<file path="src/rtl/reset_sequencer_if.sv">
// Board reset sequencer bundle: PLL lock inputs, software/watchdog controls, sequenced domain resets.
// master = board/environment side, slave = the sequencer.
interface reset_sequencer_if #(
    parameter int N_LOCK    = 2,
    parameter int N_DOMAINS = 3
);
    logic [N_LOCK-1:0]    locked;
    logic                 force_rst;
    logic                 wdog_kick;
    logic [N_DOMAINS-1:0] rst_n_out;
    logic                 all_released;
    logic [1:0]           state;
    logic                 wdog_fired;

    modport master (
        output locked, force_rst, wdog_kick,
        input  rst_n_out, all_released, state, wdog_fired
    );

    modport slave (
        input  locked, force_rst, wdog_kick,
        output rst_n_out, all_released, state, wdog_fired
    );
endinterface

</file>
<file path="src/rtl/reset_sequencer.sv">
// Waits for debounced PLL lock, then releases domain resets in ascending order STAGE_CYCLES apart.
// Optional RUN-state watchdog enabled by defining RESET_SEQ_WDOG_EN.
module reset_sequencer #(
    parameter int N_LOCK       = 2,
    parameter int N_DOMAINS    = 3,
    parameter int LOCK_FILTER  = 16,
    parameter int STAGE_CYCLES = 100,
    parameter int WDOG_CYCLES  = 1024
) (
    input  logic               clk,
    input  logic               rst,
    reset_sequencer_if.slave   bus
);
    localparam int CNT_AB  = (LOCK_FILTER > STAGE_CYCLES) ? LOCK_FILTER : STAGE_CYCLES;
    localparam int CNT_MAX = (CNT_AB > WDOG_CYCLES) ? CNT_AB : WDOG_CYCLES;
    localparam int CNT_W   = $clog2(CNT_MAX) + 1;
    localparam int STG_W   = $clog2(N_DOMAINS) + 1;

    localparam logic [CNT_W-1:0] FILT_LAST  = CNT_W'(LOCK_FILTER - 1);
    localparam logic [CNT_W-1:0] STAGE_LAST = CNT_W'(STAGE_CYCLES - 1);
    localparam logic [STG_W-1:0] DOM_LAST   = STG_W'(N_DOMAINS - 1);

    typedef enum logic [1:0] {
        WAIT_LOCK = 2'd0,
        FILTER    = 2'd1,
        RELEASE   = 2'd2,
        RUN       = 2'd3
    } state_t;

    state_t               st, st_d;
    logic [CNT_W-1:0]     cnt, cnt_d;
    logic [STG_W-1:0]     stage, stage_d;
    logic [N_DOMAINS-1:0] rst_n_q, rst_n_d;
    logic                 all_rel_q, all_rel_d;
    logic                 wdog_abort;

`ifdef RESET_SEQ_WDOG_EN
    localparam logic [CNT_W-1:0] WDOG_LAST = CNT_W'(WDOG_CYCLES - 1);
    logic [CNT_W-1:0] wcnt, wcnt_d;
    logic             wfired, wfired_d;

    always_ff @(posedge clk or posedge rst) begin
        if (rst) begin
            wcnt   <= '0;
            wfired <= 1'b0;
        end else begin
            wcnt   <= wcnt_d;
            wfired <= wfired_d;
        end
    end

    assign bus.wdog_fired = wfired;
`else
    logic unused_kick;
    assign unused_kick    = bus.wdog_kick;
    assign bus.wdog_fired = 1'b0;
`endif

    always_ff @(posedge clk or posedge rst) begin
        if (rst) begin
            st        <= WAIT_LOCK;
            cnt       <= '0;
            stage     <= '0;
            rst_n_q   <= '0;
            all_rel_q <= 1'b0;
        end else begin
            st        <= st_d;
            cnt       <= cnt_d;
            stage     <= stage_d;
            rst_n_q   <= rst_n_d;
            all_rel_q <= all_rel_d;
        end
    end

    always_comb begin
        st_d       = st;
        cnt_d      = cnt;
        stage_d    = stage;
        rst_n_d    = rst_n_q;
        all_rel_d  = all_rel_q;
        wdog_abort = 1'b0;
`ifdef RESET_SEQ_WDOG_EN
        wcnt_d   = '0;
        wfired_d = wfired;
        if (st == RUN) begin
            if (bus.wdog_kick)
                wcnt_d = '0;
            else if (wcnt == WDOG_LAST)
                wdog_abort = 1'b1;
            else
                wcnt_d = wcnt + CNT_W'(1);
        end
`endif
        // Abort outranks every timer: all domains drop together and sequencing starts over.
        if (bus.force_rst || !(&bus.locked) || wdog_abort) begin
            st_d      = WAIT_LOCK;
            cnt_d     = '0;
            stage_d   = '0;
            rst_n_d   = '0;
            all_rel_d = 1'b0;
`ifdef RESET_SEQ_WDOG_EN
            wcnt_d = '0;
            if (wdog_abort)
                wfired_d = 1'b1;
`endif
        end else begin
            case (st)
                WAIT_LOCK: begin
                    st_d  = FILTER;
                    cnt_d = '0;
                end
                FILTER: begin
                    if (cnt == FILT_LAST) begin
                        st_d    = RELEASE;
                        cnt_d   = '0;
                        stage_d = '0;
                    end else begin
                        cnt_d = cnt + CNT_W'(1);
                    end
                end
                RELEASE: begin
                    if (cnt == STAGE_LAST) begin
                        for (int k = 0; k < N_DOMAINS; k++)
                            if (STG_W'(k) == stage)
                                rst_n_d[k] = 1'b1;
                        cnt_d   = '0;
                        stage_d = stage + STG_W'(1);
                        if (stage == DOM_LAST) begin
                            st_d      = RUN;
                            all_rel_d = 1'b1;
                        end
                    end else begin
                        cnt_d = cnt + CNT_W'(1);
                    end
                end
                RUN: begin
                    st_d = RUN;
                end
                default: begin
                    st_d = WAIT_LOCK;
                end
            endcase
        end
    end

    assign bus.rst_n_out    = rst_n_q;
    assign bus.all_released = all_rel_q;
    assign bus.state        = st;
endmodule
</file>
<file path="src/flat_wrapper.sv">
// flat-port wrapper written by rule: the top's interface ports become plain ports
module reset_sequencer_flat 
#(
    parameter int N_LOCK       = 2,
    parameter int N_DOMAINS    = 3,
    parameter int LOCK_FILTER  = 16,
    parameter int STAGE_CYCLES = 100,
    parameter int WDOG_CYCLES  = 1024
)
  (clk, rst, bus_locked, bus_force_rst, bus_wdog_kick, bus_rst_n_out, bus_all_released, bus_state, bus_wdog_fired);
  reset_sequencer_if #(.N_LOCK(N_LOCK), .N_DOMAINS(N_DOMAINS)) bus_i ();
  input  logic clk;
  input  logic rst;
  input wire logic [$bits(bus_i.locked)-1:0] bus_locked;
  input wire logic [$bits(bus_i.force_rst)-1:0] bus_force_rst;
  input wire logic [$bits(bus_i.wdog_kick)-1:0] bus_wdog_kick;
  output wire logic [$bits(bus_i.rst_n_out)-1:0] bus_rst_n_out;
  output wire logic [$bits(bus_i.all_released)-1:0] bus_all_released;
  output wire logic [$bits(bus_i.state)-1:0] bus_state;
  output wire logic [$bits(bus_i.wdog_fired)-1:0] bus_wdog_fired;
  assign bus_i.locked = bus_locked;
  assign bus_i.force_rst = bus_force_rst;
  assign bus_i.wdog_kick = bus_wdog_kick;
  assign bus_rst_n_out = bus_i.rst_n_out;
  assign bus_all_released = bus_i.all_released;
  assign bus_state = bus_i.state;
  assign bus_wdog_fired = bus_i.wdog_fired;
  reset_sequencer #(.N_LOCK(N_LOCK), .N_DOMAINS(N_DOMAINS), .LOCK_FILTER(LOCK_FILTER), .STAGE_CYCLES(STAGE_CYCLES), .WDOG_CYCLES(WDOG_CYCLES)) u_core (.clk(clk), .rst(rst), .bus(bus_i));
endmodule
</file>
<file path="config.mk">
export PLATFORM = ihp-sg13g2
export DESIGN_NAME = reset_sequencer_flat
export DESIGN_NICKNAME = d
export VERILOG_FILES = /design/src/rtl/reset_sequencer_if.sv /design/src/rtl/reset_sequencer.sv /design/src/flat_wrapper.sv
export SDC_FILE = /design/constraint.sdc
export NUM_CORES = 1
export LEC_CHECK = 0
export BUFFER_PORTS_ARGS = -buffer_cell sg13g2_buf_2
export CORE_AREA = 20 20 83 86
export CTS_CLUSTER_DIAMETER = 80
export DETAILED_ROUTE_END_ITERATION = 8
export DIE_AREA = 0 0 103 106
export PLACE_DENSITY_LB_ADDON = 0.25
export SYNTH_ARGS = -nofsm -noshare
export SYNTH_HDL_FRONTEND = slang
export SYNTH_SLANG_ARGS = --single-unit
</file>
<file path="constraint.sdc">
create_clock -name clk -period 1.8 [get_ports clk]
set_input_delay 0.09 -clock clk [delete_from_list [all_inputs] [get_ports clk]]
set_output_delay 0.09 -clock clk [all_outputs]
set_load 0.01 [all_outputs]
</file>
# Word-level counts from Yosys, hierarchy flattened
# Cells that the tools add are included.
# totals
register_bits	20
wordCells	62
out_inout_bits	7
input_bits	6
# classes
addsub	2
n_eq_ne	11
muxes	23
n_reduce_logical	19
# op_table
op	n
11-bit 2-to-1 mux	3
11-bit one-hot mux with 3 select lines	1
3-bit 2-to-1 mux	6
3-bit AND reduction	6
2-bit nonzero test	6
11-bit by 1-bit adder with 11-bit output, second input constant	1
11-bit by 4-bit equality test with 1-bit output, second input constant	1
11-bit by 7-bit equality test with 1-bit output, second input constant	1
3-bit by 1-bit != test with 1-bit output, second input constant	3
2-bit 2-to-1 mux	4
2-bit one-hot mux with 4 select lines	1
1-bit 2-to-1 mux	7
3-bit one-hot mux with 2 select lines	1
2-bit equality test, second input constant	2
4-bit nonzero test	1
3-bit by 1-bit adder with 3-bit output, second input constant	1
1-bit by 3-bit equality test with 1-bit output, first input constant	1
2-bit by 3-bit equality test with 1-bit output, first input constant	1
3-bit by 2-bit equality test with 1-bit output, second input constant	1
3-bit logical NOT	1
3-bit nonzero test	1
2-bit by 1-bit equality test with 1-bit output, second input constant	1
2-bit logical NOT	1
2-bit AND reduction	1
2 further kinds	2

# Depth between registers and ports, before layout
# Gate-level depths: netlist of the first run.
# depth
ltp_word	5
mapped_depth	7
depth_no_buf	5

# Least setup slack after synthesis of the first run
# OpenSTA, ideal clock, no wires.
# synth_path
path_type	reg-to-reg
from	reg u_core.cnt[0]
to	reg u_core.cnt[10]
setup_time_ps	127
slack_ps	758
arrival_ps	915
path_buffers	0
t_required_ps	1673
path_stages_with_launch	6
synth_period_minus_slack_ps	1042
path_cell_list	dfrbpq_1 and4_2 and4_1 nand4_1 nand2b_1 a21oi_2
# synth_via
elab_chain_len	4
elab_cells_between_ends	7
cone_classes	add/sub: 1; eq/ne: 2; mux: 4
# synth_rtl
item	line	source
start, declared	reset_sequencer.sv:31	logic [CNT_W-1:0] cnt, cnt_d;
start signal, assigned	reset_sequencer.sv:68	cnt <= cnt_d;
11-bit by 1-bit adder with 11-bit output (tied with other cells)	reset_sequencer.sv:118, reset_sequencer.sv:133	
11-bit 2-to-1 mux, on equally long branches	reset_sequencer.sv:122, reset_sequencer.sv:113	
11-bit one-hot mux with 3 select lines (*)	reset_sequencer.sv:107	case (st)
11-bit 2-to-1 mux (*)	reset_sequencer.sv:95	if (bus.force_rst || !(&bus.locked) || wdog_abort) begin
# Every way passes the cells marked *; elsewhere a longest branch is shown, timed or not.
# A chain may end at the register's enable or synchronous reset.

# Worst setup path in the final report of the first run
# layout_path
from	reg u_core.st[0] (netlist: u_core.bus.state[0])
to	reg u_core.cnt[4]
# layout_via
elab_chain_len	3
elab_cells_between_ends	6
cone_classes	eq/ne: 2; mux: 2; reduce/logical: 2
# layout_rtl
item	line	source
start, declared	reset_sequencer.sv:30	state_t st, st_d;
start signal, assigned	reset_sequencer.sv:67	st <= st_d;
2-bit equality test (tied with other cells)	reset_sequencer.sv:107	
11-bit one-hot mux with 3 select lines	reset_sequencer.sv:107	
11-bit 2-to-1 mux	reset_sequencer.sv:95	
# Several ways; a longest one is shown, not always the timed one.

==> qor.csv, run 1 <==
stage;metric;value;unit
yosys;Seq cells post-synth;19;
die;Initial Utilization;53.6;%
global_routing;Metal3 GRT Util;6.78;%
clock_tree;TritonCTS clock tree;done;
final_layout;final net count;153;
detailed_routing;routed vias/inst;6.29;
clock_tree;Post-CTS Hold Buffers;0;
final_layout;P&R area growth vs syn;5.65;%
timing;max-fanout violation count;0;
min_path;Min-Delay Path Class;in2reg;
setup_path;reg2reg path depth;6;
timing;endpoints failing setup;0;
detailed_routing;Metal2 WL;1730;microns
yosys;Yosys warnings;1;
clock_tree;clk slew on worst S/H paths;50;ps
global_routing;largest net degree at the start of global routing;9;
clock_tree;CTS sink count;19;
global_routing;initial antenna violation count;0;
pwr;PD cells;341;mW/mm^2
global_routing;Metal2 Use GR;11.6;%
placed_design;port bufs;10;
timing;RSZ-0062 raised after global routing;no;
timing;period utilization;66.9;%
clock_tree;Clock Tree Root;buf_2;
pwr;Final Power;0.729;mW
setup_path;Setup crit end;u_core.cnt[4];
clock_tree;Skew-Pair Late Insertion Delay;180;ps
timing;Tmin final;1210;ps
die;die width;103;microns
clock_tree;post_cts resized;0;
detailed_routing;final wirelength;3190;microns
global_routing;GR Overflow Total;0;
global_routing;first-pass GRT wire length;5280;microns
clock_tree;Clock Path Buffers;2;
setup_path;reg-to-reg endpoint;u_core.cnt[4];
yosys;post-synth top area cell;dfrbpq_1;
timing;clk_skew;3.17;ps
global_routing;vias in the first global route;899;
timing;Final Max Tran Viols;0;
yosys;synth cell count leaders;dfrbpq_1, nor2_1, a21oi_1;
detailed_routing;drt first pass iters;4;
detailed_routing;Post-DRT Antenna Nets;0;
setup_path;CP startpoint kind;flip-flop;
yosys;area of the mapped netlist;0.00202;sq mm
pwr;IR drop worst, VDD;0.00193;V
setup_path;Crit Path Max Fanout;8;
die;Rows;16;
timing;post-route setup slack;595;ps
yosys;post-synth top area share;46.0;%
placed_design;Place WS;612;ps
placed_design;Final HPWL DP;2510;microns
detailed_routing;routed via count;919;
pwr;P_leak;106;nW
die;Core Area;0.00377;sq mm
detailed_routing;wire length per cell;21.8;microns
die;# Taps;0;
detailed_routing;Iter 0 DRT Violations;121;
yosys;ys flop type;dfrbpq_1;
detailed_routing;Metal4 wire length;50;microns
setup_path;Setup Crit Path Kind;reg2reg;
yosys;Yosys cell types;30;
yosys;syn avg cell area;15.6;sq um
timing;relative slew slack;88.5;%
clock_tree;H-tree depth;2;
die;total die area;0.0109;sq mm
global_routing;grt Metal4 use;0;%
yosys;Mapped Cells;130;
setup_path;Critical Path Source;u_core.bus.state[0];
setup_path;worst reg-to-reg setup slack;590;ps
setup_path;Reg2Reg Launch Point;u_core.bus.state[0];
outcome;status;completed;
timing;max frequency;0.830;GHz
setup_path;Worst EP required;1840;ps
timing;setup total negative slack;0;ps
yosys;Synth area leaders;dfrbpq_1, nor2_1, a21oi_1;
yosys;Seq/Total Area, Yosys;46.0;%
yosys;Syn Nets;136;
timing;worst-margin pin slew;288;ps
clock_tree;Post-CTS Setup Repair Bufs;0;
clock_tree;Num CTS Buffers;5;
yosys;most frequent cell after synthesis;dfrbpq_1;
global_routing;Most Used Layer, Global Route;Metal2;
detailed_routing;# DRC;0;
setup_path;Arr. time, crit path;1240;ps
die;I/O pin cnt;13;
timing;Final Hold Fails;0;
setup_path;CP endpoint kind;flip-flop;
final_layout;share of layout cells above drive strength 1;13.7;%
final_layout;antenna diode count;0;
flow_run;max cap viols;0;
die;die extent in y;106;microns
placed_design;gpl congestion;0.474;
global_routing;gr usage total;4.42;%
detailed_routing;wire length on Metal3;1390;microns
timing;hold_ws;189;ps
==> sequential cells by signal, indices dropped and copies added, names as in the netlist <==
name	flops
u_core.cnt	11
u_core.bus.state	2
u_core.bus.rst_n_out	3
u_core.stage	3
==> area by class of cell <==
type | instances | area [sq um]
fillers | 227 | 1640
tie cells | 1 | 7.26
inverters | 6 | 32.7
clock buffers | 5 | 45.4
flip-flops and latches | 19 | 931
clock inverters | 1 | 5.44
multi-input cells | 97 | 974
repair buffers | 17 | 142
==> routing by layer <==
metal / vias up / part of all wire, %
Metal1: 495 / -
Metal2: 406 / 54
Metal3: 16 / 44
Metal4: 2 / 1.6
Metal5: - / 0.28
==> metrics by stage <==
stage	utilization (%)	cells	area [sq um]
3_5_place_dp	55.3	140	2090
2_1_floorplan	-	130	2020
6_report	56.6	146	2140
3_3_place_gp	55.3	140	2090
4_1_cts	56.6	146	2140
5_1_grt	56.6	146	2140
==> worst max-delay path, cell delays in order (launching register included) <==
cell	delay, ps
dfrbpq_1	260
buf_1	190
inv_1	130
nor2_1	130
o21ai_1	70
a21o_1	120
a221oi_1	160
==> logic make-up (layout without fill, tap and decap cells) <==
group | after synthesis | in the layout | synth area share [%]
XOR/XNOR | 9 | 9 | 6.46
flip-flops | 19 | 19 | 46.0
other | 1 | 1 | 0.359
AO/OA/AOI/OAI | 25 | 25 | 12.1
AND/OR/NAND/NOR | 63 | 63 | 29.6
buffers and inverters | 13 | 29 | 5.47
==> worst min-delay path by stage <==
stage,to,cells after the start,from
after detailed placement,u_core.bus.rst_n_out[0],2,u_core.bus.rst_n_out[0]
after floorplan,u_core.bus.state[1],2,bus_force_rst
after global placement,u_core.bus.rst_n_out[0],2,u_core.bus.rst_n_out[0]
after CTS,u_core.bus.state[1],3,bus_force_rst
final,u_core.bus.state[1],3,bus_force_rst
after global routing,u_core.stage[0],2,rst
==> layout by cell type (no fill, tap or decap) <==
master,synthesis,routed
dfrbpq_1,19,19
nor2_1,17,17
buf_2,2,15
a21oi_1,12,12
nand2_1,8,8
o21ai_1,8,8
inv_1,6,7
nand3_1,7,7
buf_1,3,7
nand4_1,6,6
xor2_1,5,5
and2_1,4,4
nor3_1,4,4
xnor2_1,4,4
or2_1,3,3
nand3b_1,3,3
nand2b_1,3,3
nor4_2,2,2
a22oi_1,2,2
or4_1,2,2
nand2_2,1,1
a21o_1,1,1
a221oi_1,1,1
and4_2,1,1
and4_1,1,1
nor2b_1,1,1
a21oi_2,1,1
tielo,1,1
==> report_power, final <==
group          total, mW  switching, mW  internal (mW)
Clock              0.140         0.0831         0.0568
Sequential         0.570        0.00119          0.568
Combinational     0.0198         0.0135        0.00632
Total              0.729         0.0978          0.631
Note: power is estimated with default switching activity, not from simulation.
==> inputs of run 2 (changes only) <==
Settings changed: ABC_AREA set to 1.
Clock period 1.8 ns to 1.15 ns, I/O delays scaled along.
==> qor.csv, run 2 <==
stage;metric;value;unit
outcome;status;completed;
die;Initial Utilization;53.7;%
clock_tree;CTS sink count;19;
final_layout;final net count;173;
clock_tree;clk slew on worst S/H paths;50;ps
clock_tree;Clock Tree Root;buf_2;
final_layout;max reg flops;11;
placed_design;Place WS;157;ps
die;Rows;16;
clock_tree;TritonCTS clock tree;done;
timing;endpoints failing setup;0;
die;die extent in y;106;microns
placed_design;placed cell areas;0.00211;sq mm
timing;Tmin final;1010;ps
final_layout;filler cell count;219;
final_layout;Finished Cell Area;0.00217;sq mm
pwr;Final Power;1.20;mW
global_routing;first-pass GRT wire length;5620;microns
global_routing;largest net degree at the start of global routing;9;
setup_path;CP endpoint kind;flip-flop;
final_layout;P&R area growth vs syn;6.89;%
clock_tree;Post-CTS Hold Buffers;0;
die;total die area;0.0109;sq mm
timing;Final Hold Fails;0;
timing;post-route setup slack;142;ps
final_layout;Largest Register;u_core.cnt;
flow_run;max cap viols;0;
global_routing;vias in the first global route;983;
setup_path;Worst EP required;1220;ps
die;I/O pin cnt;13;
yosys;syn avg cell area;13.5;sq um
final_layout;commonest non-fill, non-tap cell in the layout;nand2_1;
yosys;Mapped Cells;150;
placed_design;gpl congestion;0.489;
timing;max frequency;0.992;GHz
yosys;post-synth top area cell;dfrbpq_1;
placed_design;Placed Cells;160;
final_layout;sequential cell area;936;sq um
min_path;Min-Delay Path Class;in2async;
timing;setup total negative slack;0;ps
pwr;PD cells;556;mW/mm^2
final_layout;share of layout cells above drive strength 1;22.3;%
yosys;synth cell count leaders;nand2_1, nor2_1, dfrbpq_1;
final_layout;multi-input logic area;936;sq um
yosys;most frequent cell after synthesis;nand2_1;
die;Core Area;0.00377;sq mm
yosys;Synth area leaders;dfrbpq_1, nand2_1, nor2_1;
global_routing;GR Overflow Total;0;
yosys;Yosys cell types;24;
die;die width;103;microns
yosys;Seq cells post-synth;19;
setup_path;Setup Crit Path Kind;reg2reg;
yosys;area of the mapped netlist;0.00203;sq mm
final_layout;Final Non-Filler Cells;166;
global_routing;initial antenna violation count;0;
yosys;Seq/Total Area, Yosys;45.9;%
global_routing;gr usage total;4.63;%
timing;max-fanout violation count;0;
timing;period utilization;87.7;%
detailed_routing;routed vias/inst;5.71;
clock_tree;Clock Path Buffers;2;
timing;RSZ-0062 raised after global routing;no;
yosys;Yosys warnings;1;
pwr;P_leak;107;nW
setup_path;Crit Path Max Fanout;4;
clock_tree;Skew-Pair Late Insertion Delay;190;ps
placed_design;port bufs;10;
timing;clk_skew;8.04;ps
pwr;IR drop worst, VDD;0.00310;V
timing;worst-margin pin slew;230;ps
final_layout;antenna diode count;0;
detailed_routing;Iter 0 DRT Violations;84;
detailed_routing;Post-DRT Antenna Nets;0;
yosys;post-synth top area share;45.9;%
final_layout;most frequent cells in the layout;nand2_1, nor2_1, inv_1, dfrbpq_1, buf_2;
placed_design;Final HPWL DP;2580;microns
detailed_routing;final wirelength;3210;microns
detailed_routing;# DRC;0;
detailed_routing;drt first pass iters;4;
die;# Taps;0;
clock_tree;H-tree depth;2;
setup_path;CP startpoint kind;flip-flop;
detailed_routing;routed via count;948;
timing;Final Max Tran Viols;0;
yosys;ys flop type;dfrbpq_1;
detailed_routing;wire length per cell;19.3;microns
setup_path;Arr. time, crit path;1080;ps
timing;relative slew slack;90.8;%
clock_tree;Num CTS Buffers;5;
yosys;Syn Nets;156;
## run 2: final cells by class
cell class / count / share of cell area, %
clock buffers: 5 / 2.09
repair buffers: 13 / 5.19
flip-flops and latches: 19 / 43.2
inverters: 21 / 5.70
clock inverters: 1 / 0.251
multi-input cells: 106 / 43.2
tie cells: 1 / 0.335
## run 2: worst paths after layout
| path | from | cells after the start | slack [ps] | to |
|---|---|---|---|---|
| worst min register to register | u_core.bus.rst_n_out[1] | 2 | 290 | u_core.bus.rst_n_out[1] |
| min in group clk | bus_locked[1] | 5 | 220 | u_core.bus.state[0] |
| max in group asynchronous | rst | 3 | 700 | u_core.cnt[3] |
| worst min-delay path | rst | 2 | 140 | u_core.cnt[10] |
| worst max register to register | u_core.cnt[0] | 8 | 140 | u_core.cnt[10] |
| worst max-delay path | u_core.cnt[0] | 8 | 140 | u_core.cnt[10] |
## run 2: what timing repair did
| item | CTS | global route |
|---|---|---|
| setup buffers | 0 | 0 |
| setup endpoints to repair | 0 | 6 |
| gates resized for setup | 0 | 3 |
## run 2: logic make-up after synthesis
group / synth area share (%)
AO/OA/AOI/OAI: 3.22
XOR/XNOR: 2.15
buffers and inverters: 7.52
flip-flops: 45.9
other: 0.358
AND/OR/NAND/NOR: 40.8
## run 2: critical path, stage by stage, from the launching register on
cell and delay [ps]:
dfrbpq_1 210, nand2_2 100, nor2_2 80, nand2_2 100, nor2_2 100, nand2_1 80
nor2b_1 90, nand3_1 100, nand2_1 50
## run 2: per-layer routing
metal	wire [microns]	track usage (%)	vias up
Metal1	-	-	514
Metal2	1650	11.6	420
Metal3	1490	7.54	14
Metal4	66	0	0
Metal5	0	0	-
## run 2: through the flow
stage	utilization (%)	hold WS [ps]
3_3_place_gp	55.9	271
5_1_grt	57.4	133
6_report	57.4	142
3_5_place_dp	55.9	280
2_1_floorplan	-	232
4_1_cts	57.3	137
## run 2: where the power goes
| group | total, mW | switching [mW] | internal, mW |
|---|---|---|---|
| sequential | 0.926 | 0.0100 | 0.916 |
| combinational | 0.0555 | 0.0356 | 0.0199 |
| clock | 0.223 | 0.134 | 0.0889 |
==> inputs of run 3 (changes only) <==
Settings changed: CORE_AREA 20 20 83 86 to 25 25 88 91, DIE_AREA 0 0 103 106 to 0 0 113 116.
==> qor.csv, run 3 (synthesis gave the netlist of run 2 again) <==
stage;metric;value;unit
die;Rows;17;
timing;endpoints failing setup;0;
min_path;Min-Delay Path Class;in2async;
die;Initial Utilization;50.5;%
pwr;P_leak;119;nW
clock_tree;post_cts resized;0;
global_routing;largest net degree at the start of global routing;9;
final_layout;commonest non-fill, non-tap cell in the layout;nand2_1;
setup_path;Reg2Reg Launch Point;u_core.cnt[4];
setup_path;CP endpoint kind;flip-flop;
outcome;status;completed;
timing;Final Hold Fails;0;
global_routing;first-pass GRT wire length;5230;microns
global_routing;vias in the first global route;957;
global_routing;GR Overflow Total;0;
detailed_routing;Metal2 WL;1640;microns
detailed_routing;Metal4 wire length;60;microns
global_routing;gr usage total;3.61;%
final_layout;final net count;173;
pwr;IR drop worst, VDD;0.00179;V
detailed_routing;wire length per cell;19.0;microns
setup_path;reg2reg path depth;8;
placed_design;port bufs;10;
die;total die area;0.0131;sq mm
detailed_routing;Iter 0 DRT Violations;42;
timing;post-route setup slack;112;ps
detailed_routing;wire length on Metal3;1450;microns
detailed_routing;# DRC;0;
clock_tree;Num CTS Buffers;5;
timing;Final Max Tran Viols;0;
setup_path;Worst EP required;1230;ps
pwr;PD cells;560;mW/mm^2
placed_design;Final HPWL DP;2450;microns
timing;worst-margin pin slew;262;ps
setup_path;Setup Crit Path Kind;reg2reg;
setup_path;reg-to-reg endpoint;u_core.cnt[5];
setup_path;worst reg-to-reg setup slack;110;ps
die;Core Area;0.00401;sq mm
final_layout;antenna diode count;0;
final_layout;P&R area growth vs syn;6.62;%
setup_path;CP startpoint kind;flip-flop;
timing;setup total negative slack;0;ps
timing;max-fanout violation count;0;
detailed_routing;final wirelength;3150;microns
clock_tree;Skew-Pair Late Insertion Delay;200;ps
placed_design;gpl congestion;0.500;
global_routing;initial antenna violation count;0;
clock_tree;CTS sink count;19;
final_layout;share of layout cells above drive strength 1;20.5;%
clock_tree;clk slew on worst S/H paths;60;ps
timing;clk_skew;6.08;ps
timing;period utilization;90.3;%
die;I/O pin cnt;13;
detailed_routing;routed via count;930;
clock_tree;H-tree depth;2;
final_layout;most frequent cells in the layout;nand2_1, nor2_1, inv_1, dfrbpq_1, buf_2;
clock_tree;TritonCTS clock tree;done;
die;# Taps;0;
clock_tree;Post-CTS Hold Buffers;0;
clock_tree;Post-CTS Setup Repair Bufs;0;
final_layout;max reg flops;11;
timing;Tmin final;1040;ps
detailed_routing;routed vias/inst;5.60;
detailed_routing;drt first pass iters;4;
placed_design;Place WS;132;ps
timing;relative slew slack;89.6;%
clock_tree;Clock Path Buffers;2;
flow_run;max cap viols;0;
clock_tree;Clock Tree Root;buf_2;
die;die extent in y;116;microns
die;die width;113;microns
final_layout;Largest Register;u_core.cnt;
setup_path;Crit Path Max Fanout;6;
setup_path;Arr. time, crit path;1120;ps
timing;RSZ-0062 raised after global routing;no;
detailed_routing;Post-DRT Antenna Nets;0;
timing;max frequency;0.964;GHz
run 3: how the worst max path moves through the flow:
stage,start,to,slack (ps),cells past startpoint
2_1_floorplan,u_core.bus.state[0],u_core.cnt[5],280,7
3_3_place_gp,bus_force_rst,u_core.cnt[4],150,9
3_5_place_dp,bus_force_rst,u_core.cnt[3],130,8
4_1_cts,u_core.cnt[4],u_core.cnt[5],120,8
5_1_grt,u_core.cnt[5],u_core.cnt[5],1,7
6_report,u_core.cnt[4],u_core.cnt[5],110,8
run 3: final cells by class:
type                            instances  area, sq um
Sequential cell                        19          931
Fill cell                             248         1850
Clock buffer                            5         45.4
Inverter                               21          123
Tie cell                                1         7.26
Timing Repair Buffer                   13          112
Clock inverter                          1         5.44
Multi-Input combinational cell        106          936
run 3: metal layers:
metal / share of wire, % / vias to the layer above / track usage (%)
Metal3: 46 / 11 / 6.08
Metal5: 0 / - / 0
Metal4: 1.9 / 0 / 0
Metal1: - / 512 / -
Metal2: 52 / 407 / 8.58
run 3: critical path, stage by stage, from the launching register on:
cell and delay [ps]:
dfrbpq_1 210, nor2_1 100, inv_1 50, nor2_1 60
nand3_1 110, nand2_2 90, nand2_1 120, nor2_1 130
nor3_1 60
run 3: power by group:
group | total [mW] | internal, mW | switching (mW)
clock | 0.230 | 0.0890 | 0.141
combinational | 0.0560 | 0.0199 | 0.0360
sequential | 0.924 | 0.915 | 0.00897
total | 1.21 | 1.02 | 0.186
run 3: metrics by stage:
step | instances | utilization [%] | power [mW] | area, sq um | hold WS (ps)
3_5_place_dp | 160 | 52.6 | 0.995 | 2110 | 276
6_report | 166 | 53.9 | 1.21 | 2160 | 124
3_3_place_gp | 160 | 52.6 | 0.992 | 2110 | 276
4_1_cts | 166 | 53.9 | 1.21 | 2160 | 127
2_1_floorplan | 150 | - | 0.978 | 2030 | 232
5_1_grt | 166 | 53.9 | 1.25 | 2160 | 125
